### config.mk
export PLATFORM = ihp-sg13g2
export DESIGN_NAME = pattern_scan_ctrl_flat
export DESIGN_NICKNAME = d
export VERILOG_FILES = /design/src/rtl/pattern_scan_ctrl_if.sv /design/src/rtl/pattern_scan_ctrl.sv /design/src/flat_wrapper.sv
export SDC_FILE = /design/constraint.sdc
export NUM_CORES = 1
export LEC_CHECK = 0
export BUFFER_PORTS_ARGS = -buffer_cell sg13g2_buf_2
export CORE_UTILIZATION = 35
export CTS_BUF_LIST = sg13g2_buf_4 sg13g2_buf_8
export CTS_CLUSTER_DIAMETER = 150
export DETAILED_ROUTE_END_ITERATION = 10
export GPL_ROUTABILITY_DRIVEN = 0
export PLACE_DENSITY = 0.54
export SYNTH_ARGS = -nofsm -noshare
export SYNTH_HDL_FRONTEND = slang
export SYNTH_SLANG_ARGS = --single-unit
### constraint.sdc
create_clock -name clk -period 1.98 [get_ports clk]
set_clock_uncertainty 0.15 [all_clocks]
set_input_delay 0.198 -clock clk [delete_from_list [all_inputs] [get_ports clk]]
set_output_delay 0.198 -clock clk [all_outputs]
set_load 0.005 [all_outputs]
### src/rtl/pattern_scan_ctrl_if.sv
// Config, serial-lane and status bundle for pattern_scan_ctrl.
// The master drives configuration and data; the slave (the scanner) drives status.
interface pattern_scan_ctrl_if #(
    parameter int PAT_W = 4,
    parameter int CNT_W = 8
);
    logic             cfg_valid;
    logic             cfg_ready;
    logic [PAT_W-1:0] cfg_pattern;
    logic [CNT_W-1:0] cfg_target;
    logic             cfg_overlap;
    logic             abort;
    logic             in_valid;
    logic             in_bit;
    logic             match;
    logic [CNT_W-1:0] match_cnt;
    logic             busy;
    logic             done;

    modport master (
        output cfg_valid, cfg_pattern, cfg_target, cfg_overlap, abort, in_valid, in_bit,
        input  cfg_ready, match, match_cnt, busy, done
    );

    modport slave (
        input  cfg_valid, cfg_pattern, cfg_target, cfg_overlap, abort, in_valid, in_bit,
        output cfg_ready, match, match_cnt, busy, done
    );
endinterface

### src/rtl/pattern_scan_ctrl.sv
// Programmable serial pattern scanner: matches a stored PAT_W-bit pattern on a gated
// bit stream, counts occurrences and signals completion when a target count is reached.
module pattern_scan_ctrl #(
    parameter int PAT_W = 4,
    parameter int CNT_W = 8
) (
    input  logic                clk,
    input  logic                rst,
    pattern_scan_ctrl_if.slave  bus
);
    localparam int              FILL_W    = $clog2(PAT_W + 1);
    localparam logic [FILL_W-1:0] FILL_FULL = FILL_W'(PAT_W);
    localparam logic [FILL_W-1:0] FILL_ONE  = FILL_W'(1);
    localparam logic [FILL_W-1:0] FILL_ZERO = FILL_W'(0);
    localparam logic [CNT_W-1:0]  CNT_MAX   = {CNT_W{1'b1}};
    localparam logic [CNT_W-1:0]  CNT_ONE   = CNT_W'(1);
    localparam logic [CNT_W-1:0]  CNT_ZERO  = {CNT_W{1'b0}};

    typedef enum logic [1:0] {
        ST_IDLE  = 2'd0,
        ST_ARMED = 2'd1,
        ST_DONE  = 2'd2
    } state_t;

    state_t             state_r, state_nxt_s;
    logic [PAT_W-1:0]   hist_r, hist_nxt_s;
    logic [FILL_W-1:0]  fill_r, fill_nxt_s;
    logic [PAT_W-1:0]   pat_r, pat_nxt_s;
    logic [CNT_W-1:0]   tgt_r, tgt_nxt_s;
    logic               ovl_r, ovl_nxt_s;
    logic [CNT_W-1:0]   cnt_r, cnt_nxt_s;
    logic               match_r, match_nxt_s;
    logic               busy_r, done_r, ready_r;

    logic [PAT_W-1:0]   shift_s;
    logic [FILL_W-1:0]  fill_inc_s;
    logic [CNT_W-1:0]   cnt_inc_s;
    logic               hit_s;

    // State register and registered status outputs, all derived from the next state.
    always_ff @(posedge clk) begin
        if (rst) begin
            state_r <= ST_IDLE;
            hist_r  <= {PAT_W{1'b0}};
            fill_r  <= FILL_ZERO;
            pat_r   <= {PAT_W{1'b0}};
            tgt_r   <= CNT_ZERO;
            ovl_r   <= 1'b0;
            cnt_r   <= CNT_ZERO;
            match_r <= 1'b0;
            busy_r  <= 1'b0;
            done_r  <= 1'b0;
            ready_r <= 1'b1;
        end else begin
            state_r <= state_nxt_s;
            hist_r  <= hist_nxt_s;
            fill_r  <= fill_nxt_s;
            pat_r   <= pat_nxt_s;
            tgt_r   <= tgt_nxt_s;
            ovl_r   <= ovl_nxt_s;
            cnt_r   <= cnt_nxt_s;
            match_r <= match_nxt_s;
            busy_r  <= (state_nxt_s == ST_ARMED);
            done_r  <= (state_nxt_s == ST_DONE);
            ready_r <= (state_nxt_s != ST_ARMED);
        end
    end

    // Next-state, shift/match evaluation and counter update.
    always_comb begin
        state_nxt_s = state_r;
        hist_nxt_s  = hist_r;
        fill_nxt_s  = fill_r;
        pat_nxt_s   = pat_r;
        tgt_nxt_s   = tgt_r;
        ovl_nxt_s   = ovl_r;
        cnt_nxt_s   = cnt_r;
        match_nxt_s = 1'b0;

        // Match is judged on the post-shift history, so the completing bit counts at once.
        shift_s    = {hist_r[PAT_W-2:0], bus.in_bit};
        fill_inc_s = (fill_r == FILL_FULL) ? fill_r : (fill_r + FILL_ONE);
        cnt_inc_s  = (cnt_r == CNT_MAX) ? cnt_r : (cnt_r + CNT_ONE);
        hit_s      = (fill_inc_s == FILL_FULL) && (shift_s == pat_r);

        case (state_r)
            ST_IDLE, ST_DONE: begin
                if (bus.cfg_valid) begin
                    pat_nxt_s   = bus.cfg_pattern;
                    tgt_nxt_s   = bus.cfg_target;
                    ovl_nxt_s   = bus.cfg_overlap;
                    cnt_nxt_s   = CNT_ZERO;
                    hist_nxt_s  = {PAT_W{1'b0}};
                    fill_nxt_s  = FILL_ZERO;
                    state_nxt_s = ST_ARMED;
                end else begin
                    state_nxt_s = state_r;
                end
            end
            ST_ARMED: begin
                if (bus.abort) begin
                    state_nxt_s = ST_IDLE;
                end else if (bus.in_valid) begin
                    hist_nxt_s = shift_s;
                    fill_nxt_s = fill_inc_s;
                    if (hit_s) begin
                        match_nxt_s = 1'b1;
                        cnt_nxt_s   = cnt_inc_s;
                        if (!ovl_r) begin
                            fill_nxt_s = FILL_ZERO;
                        end else begin
                            fill_nxt_s = fill_inc_s;
                        end
                        if ((tgt_r != CNT_ZERO) && (cnt_inc_s == tgt_r)) begin
                            state_nxt_s = ST_DONE;
                        end else begin
                            state_nxt_s = ST_ARMED;
                        end
                    end else begin
                        match_nxt_s = 1'b0;
                    end
                end else begin
                    state_nxt_s = ST_ARMED;
                end
            end
            default: begin
                state_nxt_s = ST_IDLE;
            end
        endcase
    end

    assign bus.cfg_ready = ready_r;
    assign bus.match     = match_r;
    assign bus.match_cnt = cnt_r;
    assign bus.busy      = busy_r;
    assign bus.done      = done_r;
endmodule
### src/flat_wrapper.sv
// flat-port wrapper written by rule: the top's interface ports become plain ports
module pattern_scan_ctrl_flat 
#(
    parameter int PAT_W = 4,
    parameter int CNT_W = 8
)
  (clk, rst, bus_cfg_valid, bus_cfg_pattern, bus_cfg_target, bus_cfg_overlap, bus_abort, bus_in_valid, bus_in_bit, bus_cfg_ready, bus_match, bus_match_cnt, bus_busy, bus_done);
  pattern_scan_ctrl_if #(.PAT_W(PAT_W), .CNT_W(CNT_W)) bus_i ();
  input  logic clk;
  input  logic rst;
  input wire logic [$bits(bus_i.cfg_valid)-1:0] bus_cfg_valid;
  input wire logic [$bits(bus_i.cfg_pattern)-1:0] bus_cfg_pattern;
  input wire logic [$bits(bus_i.cfg_target)-1:0] bus_cfg_target;
  input wire logic [$bits(bus_i.cfg_overlap)-1:0] bus_cfg_overlap;
  input wire logic [$bits(bus_i.abort)-1:0] bus_abort;
  input wire logic [$bits(bus_i.in_valid)-1:0] bus_in_valid;
  input wire logic [$bits(bus_i.in_bit)-1:0] bus_in_bit;
  output wire logic [$bits(bus_i.cfg_ready)-1:0] bus_cfg_ready;
  output wire logic [$bits(bus_i.match)-1:0] bus_match;
  output wire logic [$bits(bus_i.match_cnt)-1:0] bus_match_cnt;
  output wire logic [$bits(bus_i.busy)-1:0] bus_busy;
  output wire logic [$bits(bus_i.done)-1:0] bus_done;
  assign bus_i.cfg_valid = bus_cfg_valid;
  assign bus_i.cfg_pattern = bus_cfg_pattern;
  assign bus_i.cfg_target = bus_cfg_target;
  assign bus_i.cfg_overlap = bus_cfg_overlap;
  assign bus_i.abort = bus_abort;
  assign bus_i.in_valid = bus_in_valid;
  assign bus_i.in_bit = bus_in_bit;
  assign bus_cfg_ready = bus_i.cfg_ready;
  assign bus_match = bus_i.match;
  assign bus_match_cnt = bus_i.match_cnt;
  assign bus_busy = bus_i.busy;
  assign bus_done = bus_i.done;
  pattern_scan_ctrl #(.PAT_W(PAT_W), .CNT_W(CNT_W)) u_core (.clk(clk), .rst(rst), .bus(bus_i));
endmodule
==> run metrics, run 1 <==
status=finished clean; Total GRT Usage=5.58%; Final WS setup=0.189 ns; post-synthesis compound-gate area fraction=17.9%; pre-CTS setup slack=0.217 ns; Worst R2R End=u_core.bus.match_cnt[1]$_SDFFE_PP0P_; total number of vias=1790; H-tree Lvls=3; Req. time, crit path=1.92 ns; final setup TNS=0 ns; Area Growth Syn to Fin=23.8%; # port buffers=30; Worst-Margin Slew=0.297 ns; CP max FO=8; HP Class=primary input to register; Highest Signal Layer=Metal4; Post-CTS Resized=0; Critical R2R Launch=u_core.state_r[0]$_SDFF_PP0_; vias in the first global route=1800; filler instances=593; f_max=558 MHz; DR WL Metal4=152 um; clock buffer depth=2; Initial DRT Pass Iterations=4; hold-critical path endpoint=u_core.tgt_r[5]$_SDFFE_PP0P_; Finish-stage setup viols=0; CTS tree=built; max-fanout violation count=0; placed insts=297; Hold Startpoint=bus_cfg_target[5]; Metal2 Wirelength=3.55 mm; max-cap violation count=0; DIE WIDTH=134 um; HPWL after DPL=5.15 mm; Critical Path Start=u_core.state_r[0]$_SDFF_PP0_; Vert. Die Dim=134 um; DRC=0; Remaining Overflow, GRT=0; Skew-Pair Late Insertion Delay=0.22 ns; Cell variety after synth=34; Mapped Avg Cell Area=14.9 um^2; ant diodes=0; CP max stage delay=0.24 ns; post-route ant nets=0; FP Rows=25; register bit count reported by yosys=31; mux contribution to synthesized area=0%; design area=0.00427 mm^2; TritonCTS sink count=31; TAP cells=0; area share of xor/xnor cells in the synthesized design=2.95%; DR WL/cell=21.4 um; leak pwr=330 nW; pwr/cell area=311 mW/mm^2; area share of the largest cell type after synthesis=44.0%; synth warn=1; die area=0.0180 mm^2; Post-Synthesis Cells=231; Post-CTS Setup Bufs=0; Final Critical Period=1.79 ns; Final nets=341; Placed Area=0.00391 mm^2; core region area=0.00934 mm^2; largest net degree at the start of global routing=9; CP Capture Type=register; CP Launch Type=register; Hold Crit Depth=3; initial antenna violation count=0; final WL=6.86 mm; post-synthesis simple-gate area fraction=28.7%; Metal3 wire length=3.15 mm; clk slew on worst S/H paths=0.04 ns; worst-path cell with the longest stage delay=dfrbpq_1; cell accounting for the most synthesized area=dfrbpq_1; final std cells w/o fill=321; Root Driver=buf_4; largest family of logic cells by synthesized area=simple AND/OR/NAND/NOR gates; layout cell share with drive strength beyond 1=13.7%; worst hold slack=0.00915 ns; cell area after synthesis=0.00345 mm^2; final worst path period share=90.5%; first-pass GRT wire length=11.0 mm; RSZ-0062 raised after global routing=no; sequential fraction of the synthesis area=44.0%; maximum vdd drop=1.71 mV; CP Cell Sequence=nand2b_1, nor3_2, nor2_1, a21oi_2, buf_1, nand2_1, a221oi_1; crit path DAT=1.73 ns; Worst Path Class, Setup=register to register; reg2reg path depth=7; final hold violations=0; # IOs=31; Avg Vias per Cell=5.58; Slew Limit Fails=0; Slew headroom=88.1%; TritonCTS Buffers=9; initial DRC count=92; Starting Density=36.9%; worst reg2reg setup slack=0.19 ns; Synth area leaders=dfrbpq_1 (44%), a21oi_1 (9.2%), nand2_1 (8.6%)
## synth_stat cells (all sizes together)
master	count
a21o	5
a21oi	36
a221oi	5
a22oi	3
and2	5
and3	3
and4	3
buf	12
dfrbpq	31
inv	9
nand2	41
nand2b	7
nand3	9
nand3b	4
nand4	5
nor2	6
nor2b	10
nor3	8
nor4	2
o21ai	13
or2	3
or3	2
or4	1
tiehi	1
xnor2	6
xor2	1
## through the flow
step	power, mW	utilization (%)
after floorplan	0.961	-
after global placement	0.996	41.8
after detailed placement	0.997	41.8
after CTS	1.34	45.4
after global routing	1.39	45.7
final	1.33	45.7
## final cells by class
cell class	instances	area [um^2]	area share, %
Timing Repair Buffer	62	631	14.8
Clock buffer	9	131	3.06
Tie cell	31	225	5.27
Inverter	9	49.0	1.15
Sequential cell	31	1520	35.6
Multi-Input combinational cell	178	1710	40.1
Clock inverter	1	5.44	0.127
## sequential cells by signal, summed over array words and instances, names as in the netlist
name and flops:
u_core.tgt_r 8, u_core.state_r 2, u_core.bus.cfg_ready 1, u_core.bus.match_cnt 8, u_core.ovl_r 1, u_core.pat_r 4
u_core.hist_r 3, u_core.fill_r 3, u_core.bus.match 1
## worst max-delay path, delay by kind of cell, from the launching register on
| kind | cells | cell delay (ns) |
|---|---|---|
| and+or+nand+nor | 4 | 0.71 |
| DFF | 1 | 0.24 |
| AOI/OAI and AO/OA | 2 | 0.34 |
| buffers and inverters | 1 | 0.22 |
## worst max-delay path by stage
stage	slack [ns]	cells past startpoint	endpoint
finish	0.19	7	u_core.bus.match_cnt[1]$_SDFFE_PP0P_
global route	0.06	7	u_core.bus.match_cnt[4]$_SDFFE_PP0P_
CTS	0.21	7	u_core.bus.match_cnt[1]$_SDFFE_PP0P_
detailed placement	0.22	7	u_core.bus.match_cnt[1]$_SDFFE_PP0P_
global placement	0.21	7	u_core.bus.match_cnt[4]$_SDFFE_PP0P_
floorplan	0.52	7	u_core.bus.cfg_ready$_SDFF_PP1_
## timing repair
action | in CTS | in global routing
endpoints found under the setup margin | 0 | 0
hold buffers | 12 | 2
endpoints found under the hold margin | 11 | 2
## cell families after synthesis
family,Yosys count
other,1
XOR/XNOR,7
AND/OR/NAND/NOR,109
buffers and inverters,21
AO/OA/AOI/OAI,62
flip-flops,31
## where the power goes
part	internal, mW	switching (mW)
logic	0.0587	0.0641
clock network	0.168	0.158
registers	0.869	0.0129
total	1.09	0.235
## metal layers
layer,track usage [%],vias up
Metal5,0,-
Metal4,0,0
Metal3,9.20,24
Metal2,13.6,784
Metal1,-,982
## cells in the final DEF, fill, tap and decap left out, types with 6 or more instances in the layout
cell type	synthesis	routed
nand2_1	41	41
a21oi_1	35	35
dfrbpq_1	31	31
tiehi	1	31
buf_2	3	30
buf_1	3	18
dlygate4sd3_1	0	14
o21ai_1	13	13
inv_1	9	10
nor2b_1	9	9
nand3_1	9	9
buf_4	3	9
nor3_1	7	7
xnor2_1	6	6
nand2b_1	6	6
Power figures use the tool's default switching activity.
==> run 2: changes to the inputs <==
CORE_MARGIN = 30   (was unset)
TNS_END_PERCENT = 5   (was unset)
==> run 2 against run 1 <==
  * Combinational power barely moved
  * Sequential power is essentially flat
  * Clock power about the same
  * Setup slack improved by 0.092 ns
  * Sequential cell count unchanged
  * Worst hold slack improved by 0.011 ns
  * Design area increased by 0.38%
  * Critical endpoint unchanged
  * Largest cell class unchanged
==> run metrics, run 2 (synthesized netlist as in run 1, its figures left out) <==
status=finished clean; final WL=7.15 mm; Pwr Total=1.33 mW; ant diodes=0; Worst Path Class, Setup=primary input to register; CTS tree=built; Final Util=44.1%; CP Launch Type=primary input; crit path DAT=1.63 ns; f_max=589 MHz; Worst Path Buf+Inv=4; vias in the first global route=1879; Avg Vias per Cell=5.58; H-tree Lvls=3; Total GRT Usage=3.95%; layout cell share with drive strength beyond 1=13.7%; post-route ant nets=0; DR WL/cell=22.2 um; total number of vias=1796; final setup TNS=0 ns; # port buffers=30; Finish-stage setup viols=0; TritonCTS sink count=31; Worst-Margin Slew=0.332 ns; CP Cell Sequence=dlygate4sd3_1, buf_2, inv_1, nor3_2, nor2_1, a21oi_2, buf_1, nand2_1, a221oi_1; core region area=0.00972 mm^2; RSZ-0062 raised after global routing=no; Remaining Overflow, GRT=0; die area=0.0254 mm^2; Req. time, crit path=1.92 ns; initial antenna violation count=0; max-cap violation count=0; initial DRC count=94; Root Driver=buf_4; first-pass GRT wire length=11.4 mm; FP Rows=26; Slew Limit Fails=0; largest net degree at the start of global routing=9; maximum vdd drop=2.95 mV; TAP cells=0; Starting Density=35.5%; clk slew on worst S/H paths=0.04 ns; leak pwr=351 nW; Area Growth Syn to Fin=24.3%; Skew-Pair Late Insertion Delay=0.23 ns; delay-heaviest family, CP=buffers and inverters; Post-CTS Setup Bufs=0; # IOs=31; highest-count cells in the layout ignoring fill and taps=nand2_1 (41), a21oi_1 (35), dfrbpq_1 (31), tiehi (31), buf_2 (30); Final nets=342; CP max FO=8; HPWL after DPL=5.44 mm; final hold violations=0; clock buffer depth=2; HP Class=primary input to register; final std cells w/o fill=322; worst-path cell with the longest stage delay=dlygate4sd3_1; Vert. Die Dim=159 um; CP max stage delay=0.34 ns; pwr/cell area=311 mW/mm^2; Slew headroom=86.7%; Final Critical Period=1.70 ns; max-fanout violation count=0; Post-CTS Resized=0; placed insts=297; TritonCTS Buffers=9; DRC=0; final worst path period share=85.8%; Initial DRT Pass Iterations=4; CP Capture Type=register; DIE WIDTH=159 um; most common cell after layout, fill and taps aside=nand2_1
[run 2: changes by cell type in the layout (fill, tap and decap cells not counted), sizes merged]
cell         delta
dlygate4sd3     +1
[run 2: stage by stage]
stage | setup slack [ns] | area (um^2) | hold slack (ns)
3_5_place_dp | 0.309 | 3910 | 0.153
2_1_floorplan | 0.523 | 3670 | 0.129
6_report | 0.281 | 4290 | 0.0201
3_3_place_gp | 0.360 | 3910 | 0.147
4_1_cts | 0.296 | 4270 | 0.00515
5_1_grt | 0.142 | 4290 | 0.0145
[run 2: path summary, 6_finish.rpt]
check	cells after the start	startpoint	slack (ns)	endpoint
max	9	bus_in_valid	0.28	u_core.bus.match_cnt[1]$_SDFFE_PP0P_
min	3	bus_in_bit	0.02	u_core.hist_r[0]$_SDFFE_PP0P_
max reg2reg	7	u_core.state_r[0]$_SDFF_PP0_	0.30	u_core.bus.match_cnt[1]$_SDFFE_PP0P_
min reg2reg	2	u_core.pat_r[2]$_SDFFE_PP0P_	0.16	u_core.pat_r[2]$_SDFFE_PP0P_
[run 2: cell type report]
cell class,instances,area [um^2]
Inverter,9,49.0
Fill cell,627,5430
Timing Repair Buffer,63,648
Tie cell,31,225
Sequential cell,31,1520
Clock inverter,1,5.44
Multi-Input combinational cell,178,1710
Clock buffer,9,131
[run 2: worst reg2reg max path: stages (launching register included)]
cell and delay (ns):
dfrbpq_1 0.24, nand2b_1 0.18, nor3_2 0.19, nor2_1 0.18, a21oi_2 0.20, buf_1 0.20
nand2_1 0.08, a221oi_1 0.13
[run 2: where the power goes]
| part | total, mW | switching [mW] | internal (mW) |
|---|---|---|---|
| sequential | 0.881 | 0.0126 | 0.868 |
| combinational | 0.124 | 0.0641 | 0.0597 |
| clock | 0.329 | 0.162 | 0.168 |
[run 2: per-layer routing]
| layer | vias to the layer above | wire [um] | GRT usage [%] |
|---|---|---|---|
| Metal5 | - | 0 | 0 |
| Metal2 | 788 | 3870 | 9.99 |
| Metal4 | 0 | 94 | 0 |
| Metal1 | 980 | - | - |
| Metal3 | 28 | 3180 | 6.23 |
[run 2: repair_timing]
| action | in CTS | in global routing |
|---|---|---|
| hold buffers | 14 | 1 |
| endpoints found under the hold margin | 15 | 1 |
| endpoints found under the setup margin | 0 | 0 |
==> run 3: changes to the inputs <==
CTS_BUF_LIST = unset   (was sg13g2_buf_4 sg13g2_buf_8)
GPL_TIMING_DRIVEN = 0   (was unset)
clock period = 1.8 ns   (was 1.98 ns; I/O delays follow)
==> run 3 against run 2 <==
  * Via count rose by 2.2%
  * Utilization rose by 1.8 points
  * Global-route usage rose by 0.27 points
  * Count of clock-buffer cells in the layout did not move
  * Design area rose by 4.1%
  * Power rose by 10%
  * Non-clock buffer count rose by 12
  * Register-to-register slack got worse by 0.23 ns
  * Wire length rose by 4.9%
  * Die area did not move
  * Critical path type is now register to register
  * Critical endpoint is now u_core.bus.cfg_ready$_SDFF_PP1_
  * Largest power group unchanged
  * Highest routed layer unchanged
==> run metrics, run 3 (synthesized netlist as in run 1, its figures left out) <==
Remaining Overflow, GRT=0; Area Growth Syn to Fin=29.4%; die area=0.0254 mm^2; Root Driver=buf_4; Critical R2R Launch=u_core.bus.match_cnt[0]$_SDFFE_PP0P_; crit path DAT=1.67 ns; ant diodes=0; vias in the first global route=1932; Worst R2R End=u_core.bus.cfg_ready$_SDFF_PP1_; worst hold slack=0.0284 ns; FP Rows=26; Metal3 wire length=3.49 mm; CP Capture Type=register; pwr/cell area=330 mW/mm^2; total number of vias=1835; Avg Vias per Cell=5.49; Vert. Die Dim=159 um; Starting Density=35.5%; final worst path period share=96.1%; reg2reg path depth=8; DIE WIDTH=159 um; RSZ-0062 raised after global routing=yes; Skew-Pair Late Insertion Delay=0.23 ns; Metal2 Wirelength=3.94 mm; # IOs=31; most common cell after layout, fill and taps aside=nand2_1; Highest Signal Layer=Metal4; status=finished clean; worst-path cell with the longest stage delay=and4_1; final WL=7.50 mm; DR WL Metal4=69 um; DR WL/cell=22.4 um; worst reg2reg setup slack=0.07 ns; pre-CTS setup slack=-0.159 ns; Worst-Margin Slew=0.228 ns; Worst Path Class, Setup=register to register; Slew headroom=90.9%; DRC=0; initial DRC count=80; HP Class=primary input to register; Hold Crit Depth=3; leak pwr=347 nW; TritonCTS Buffers=9; highest-count cells in the layout ignoring fill and taps=nand2_1 (41), buf_2 (36), a21oi_1 (35), dfrbpq_1 (31), tiehi (31); FF/Latch Area=0.00152 mm^2; # port buffers=30; H-tree Lvls=3; TAP cells=0; layout cell share with drive strength beyond 1=17.4%; CTS tree=built; CP Cell Sequence=buf_2, buf_1, and4_1, nand2_1, and3_1, nor4_1, nand4_1, o21ai_1; TritonCTS sink count=31; Slew Limit Fails=0; first-pass GRT wire length=12.1 mm; area of the multi-input gates=0.00172 mm^2; filler instances=617; CP endpoint=u_core.bus.cfg_ready$_SDFF_PP1_; largest net degree at the start of global routing=9; CP max FO=8; Final Util=45.9%; initial antenna violation count=0; Req. time, crit path=1.74 ns; max-fanout violation count=0; Final Critical Period=1.73 ns; CP max stage delay=0.23 ns; Final nets=354; clk slew on worst S/H paths=0.04 ns; post-route ant nets=0; core region area=0.00972 mm^2; Total GRT Usage=4.22%; maximum vdd drop=3.80 mV; f_max=578 MHz; Critical Path Start=u_core.bus.match_cnt[0]$_SDFFE_PP0P_; final hold violations=0; Final WS setup=0.0695 ns; CP Launch Type=register; Finish-stage setup viols=0; clock buffer depth=2; max-cap violation count=0; Initial DRT Pass Iterations=4; HPWL after DPL=5.85 mm
run 3: changes by cell type in the layout (fill, tap and decap cells not counted):
cell    before  now
a21o_1       5    4
buf_4        9   12
buf_2       30   36
buf_8        0    3
nor2_2       1    2
nor2_1       5    4
a21o_2       0    1
run 3: timing repair:
action                                 4_1_cts  5_1_grt
setup endpoints to repair                    4        6
setup buffers                                2        2
hold buffers                                15        0
resized for setup                            1        3
endpoints found under the hold margin       15        0
pin swaps                                    1        1
run 3: where the power goes:
part	total, mW	internal, mW	switching (mW)
Sequential	0.969	0.956	0.0131
Clock	0.355	0.184	0.171
Combinational	0.149	0.0736	0.0754
run 3: critical path: cells and delay by family, from the launching register on:
kind            cells  cell delay, ns
simple gates        5            0.83
buf+inv             2            0.26
flops               1            0.21
compound gates      1            0.15
run 3: final cells by class:
cell class | instances | share of cell area (%)
inverter | 9 | 1.10
tie | 31 | 5.04
clock buffer | 9 | 2.93
multi-input combinational | 178 | 38.5
buffer | 12 | 3.66
clock inverter | 1 | 0.122
timing repair buffer | 63 | 14.6
sequential | 31 | 34.0
run 3: worst min path at each step:
stage | startpoint | to | slack (ns)
after global placement | u_core.ovl_r$_SDFFE_PP0P_ | u_core.ovl_r$_SDFFE_PP0P_ | 0.15
after CTS | bus_cfg_valid | u_core.state_r[1]$_SDFF_PP0_ | 0.02
after detailed placement | u_core.bus.match_cnt[4]$_SDFFE_PP0P_ | u_core.bus.match_cnt[4]$_SDFFE_PP0P_ | 0.14
after floorplan | u_core.ovl_r$_SDFFE_PP0P_ | u_core.ovl_r$_SDFFE_PP0P_ | 0.13
final | bus_cfg_valid | u_core.state_r[1]$_SDFF_PP0_ | 0.03
after global routing | bus_cfg_valid | u_core.state_r[1]$_SDFF_PP0_ | 0.01
run 3: through the flow:
step           power, mW  instance area, um^2   TNS, ns  cells
3_5_place_dp        1.11                 4040    -0.347    305
4_1_cts             1.48                 4440         0    332
3_3_place_gp        1.10                 3940  -0.00879    291
6_report            1.47                 4460         0    334
2_1_floorplan       1.06                 3670         0    261
5_1_grt             1.53                 4460   -0.0870    334
run 3: layer usage:
layer	vias to the layer above	GRT usage, %
Metal1	1003	-
Metal2	812	10.3
Metal3	20	6.96
Metal4	0	0
Metal5	-	0
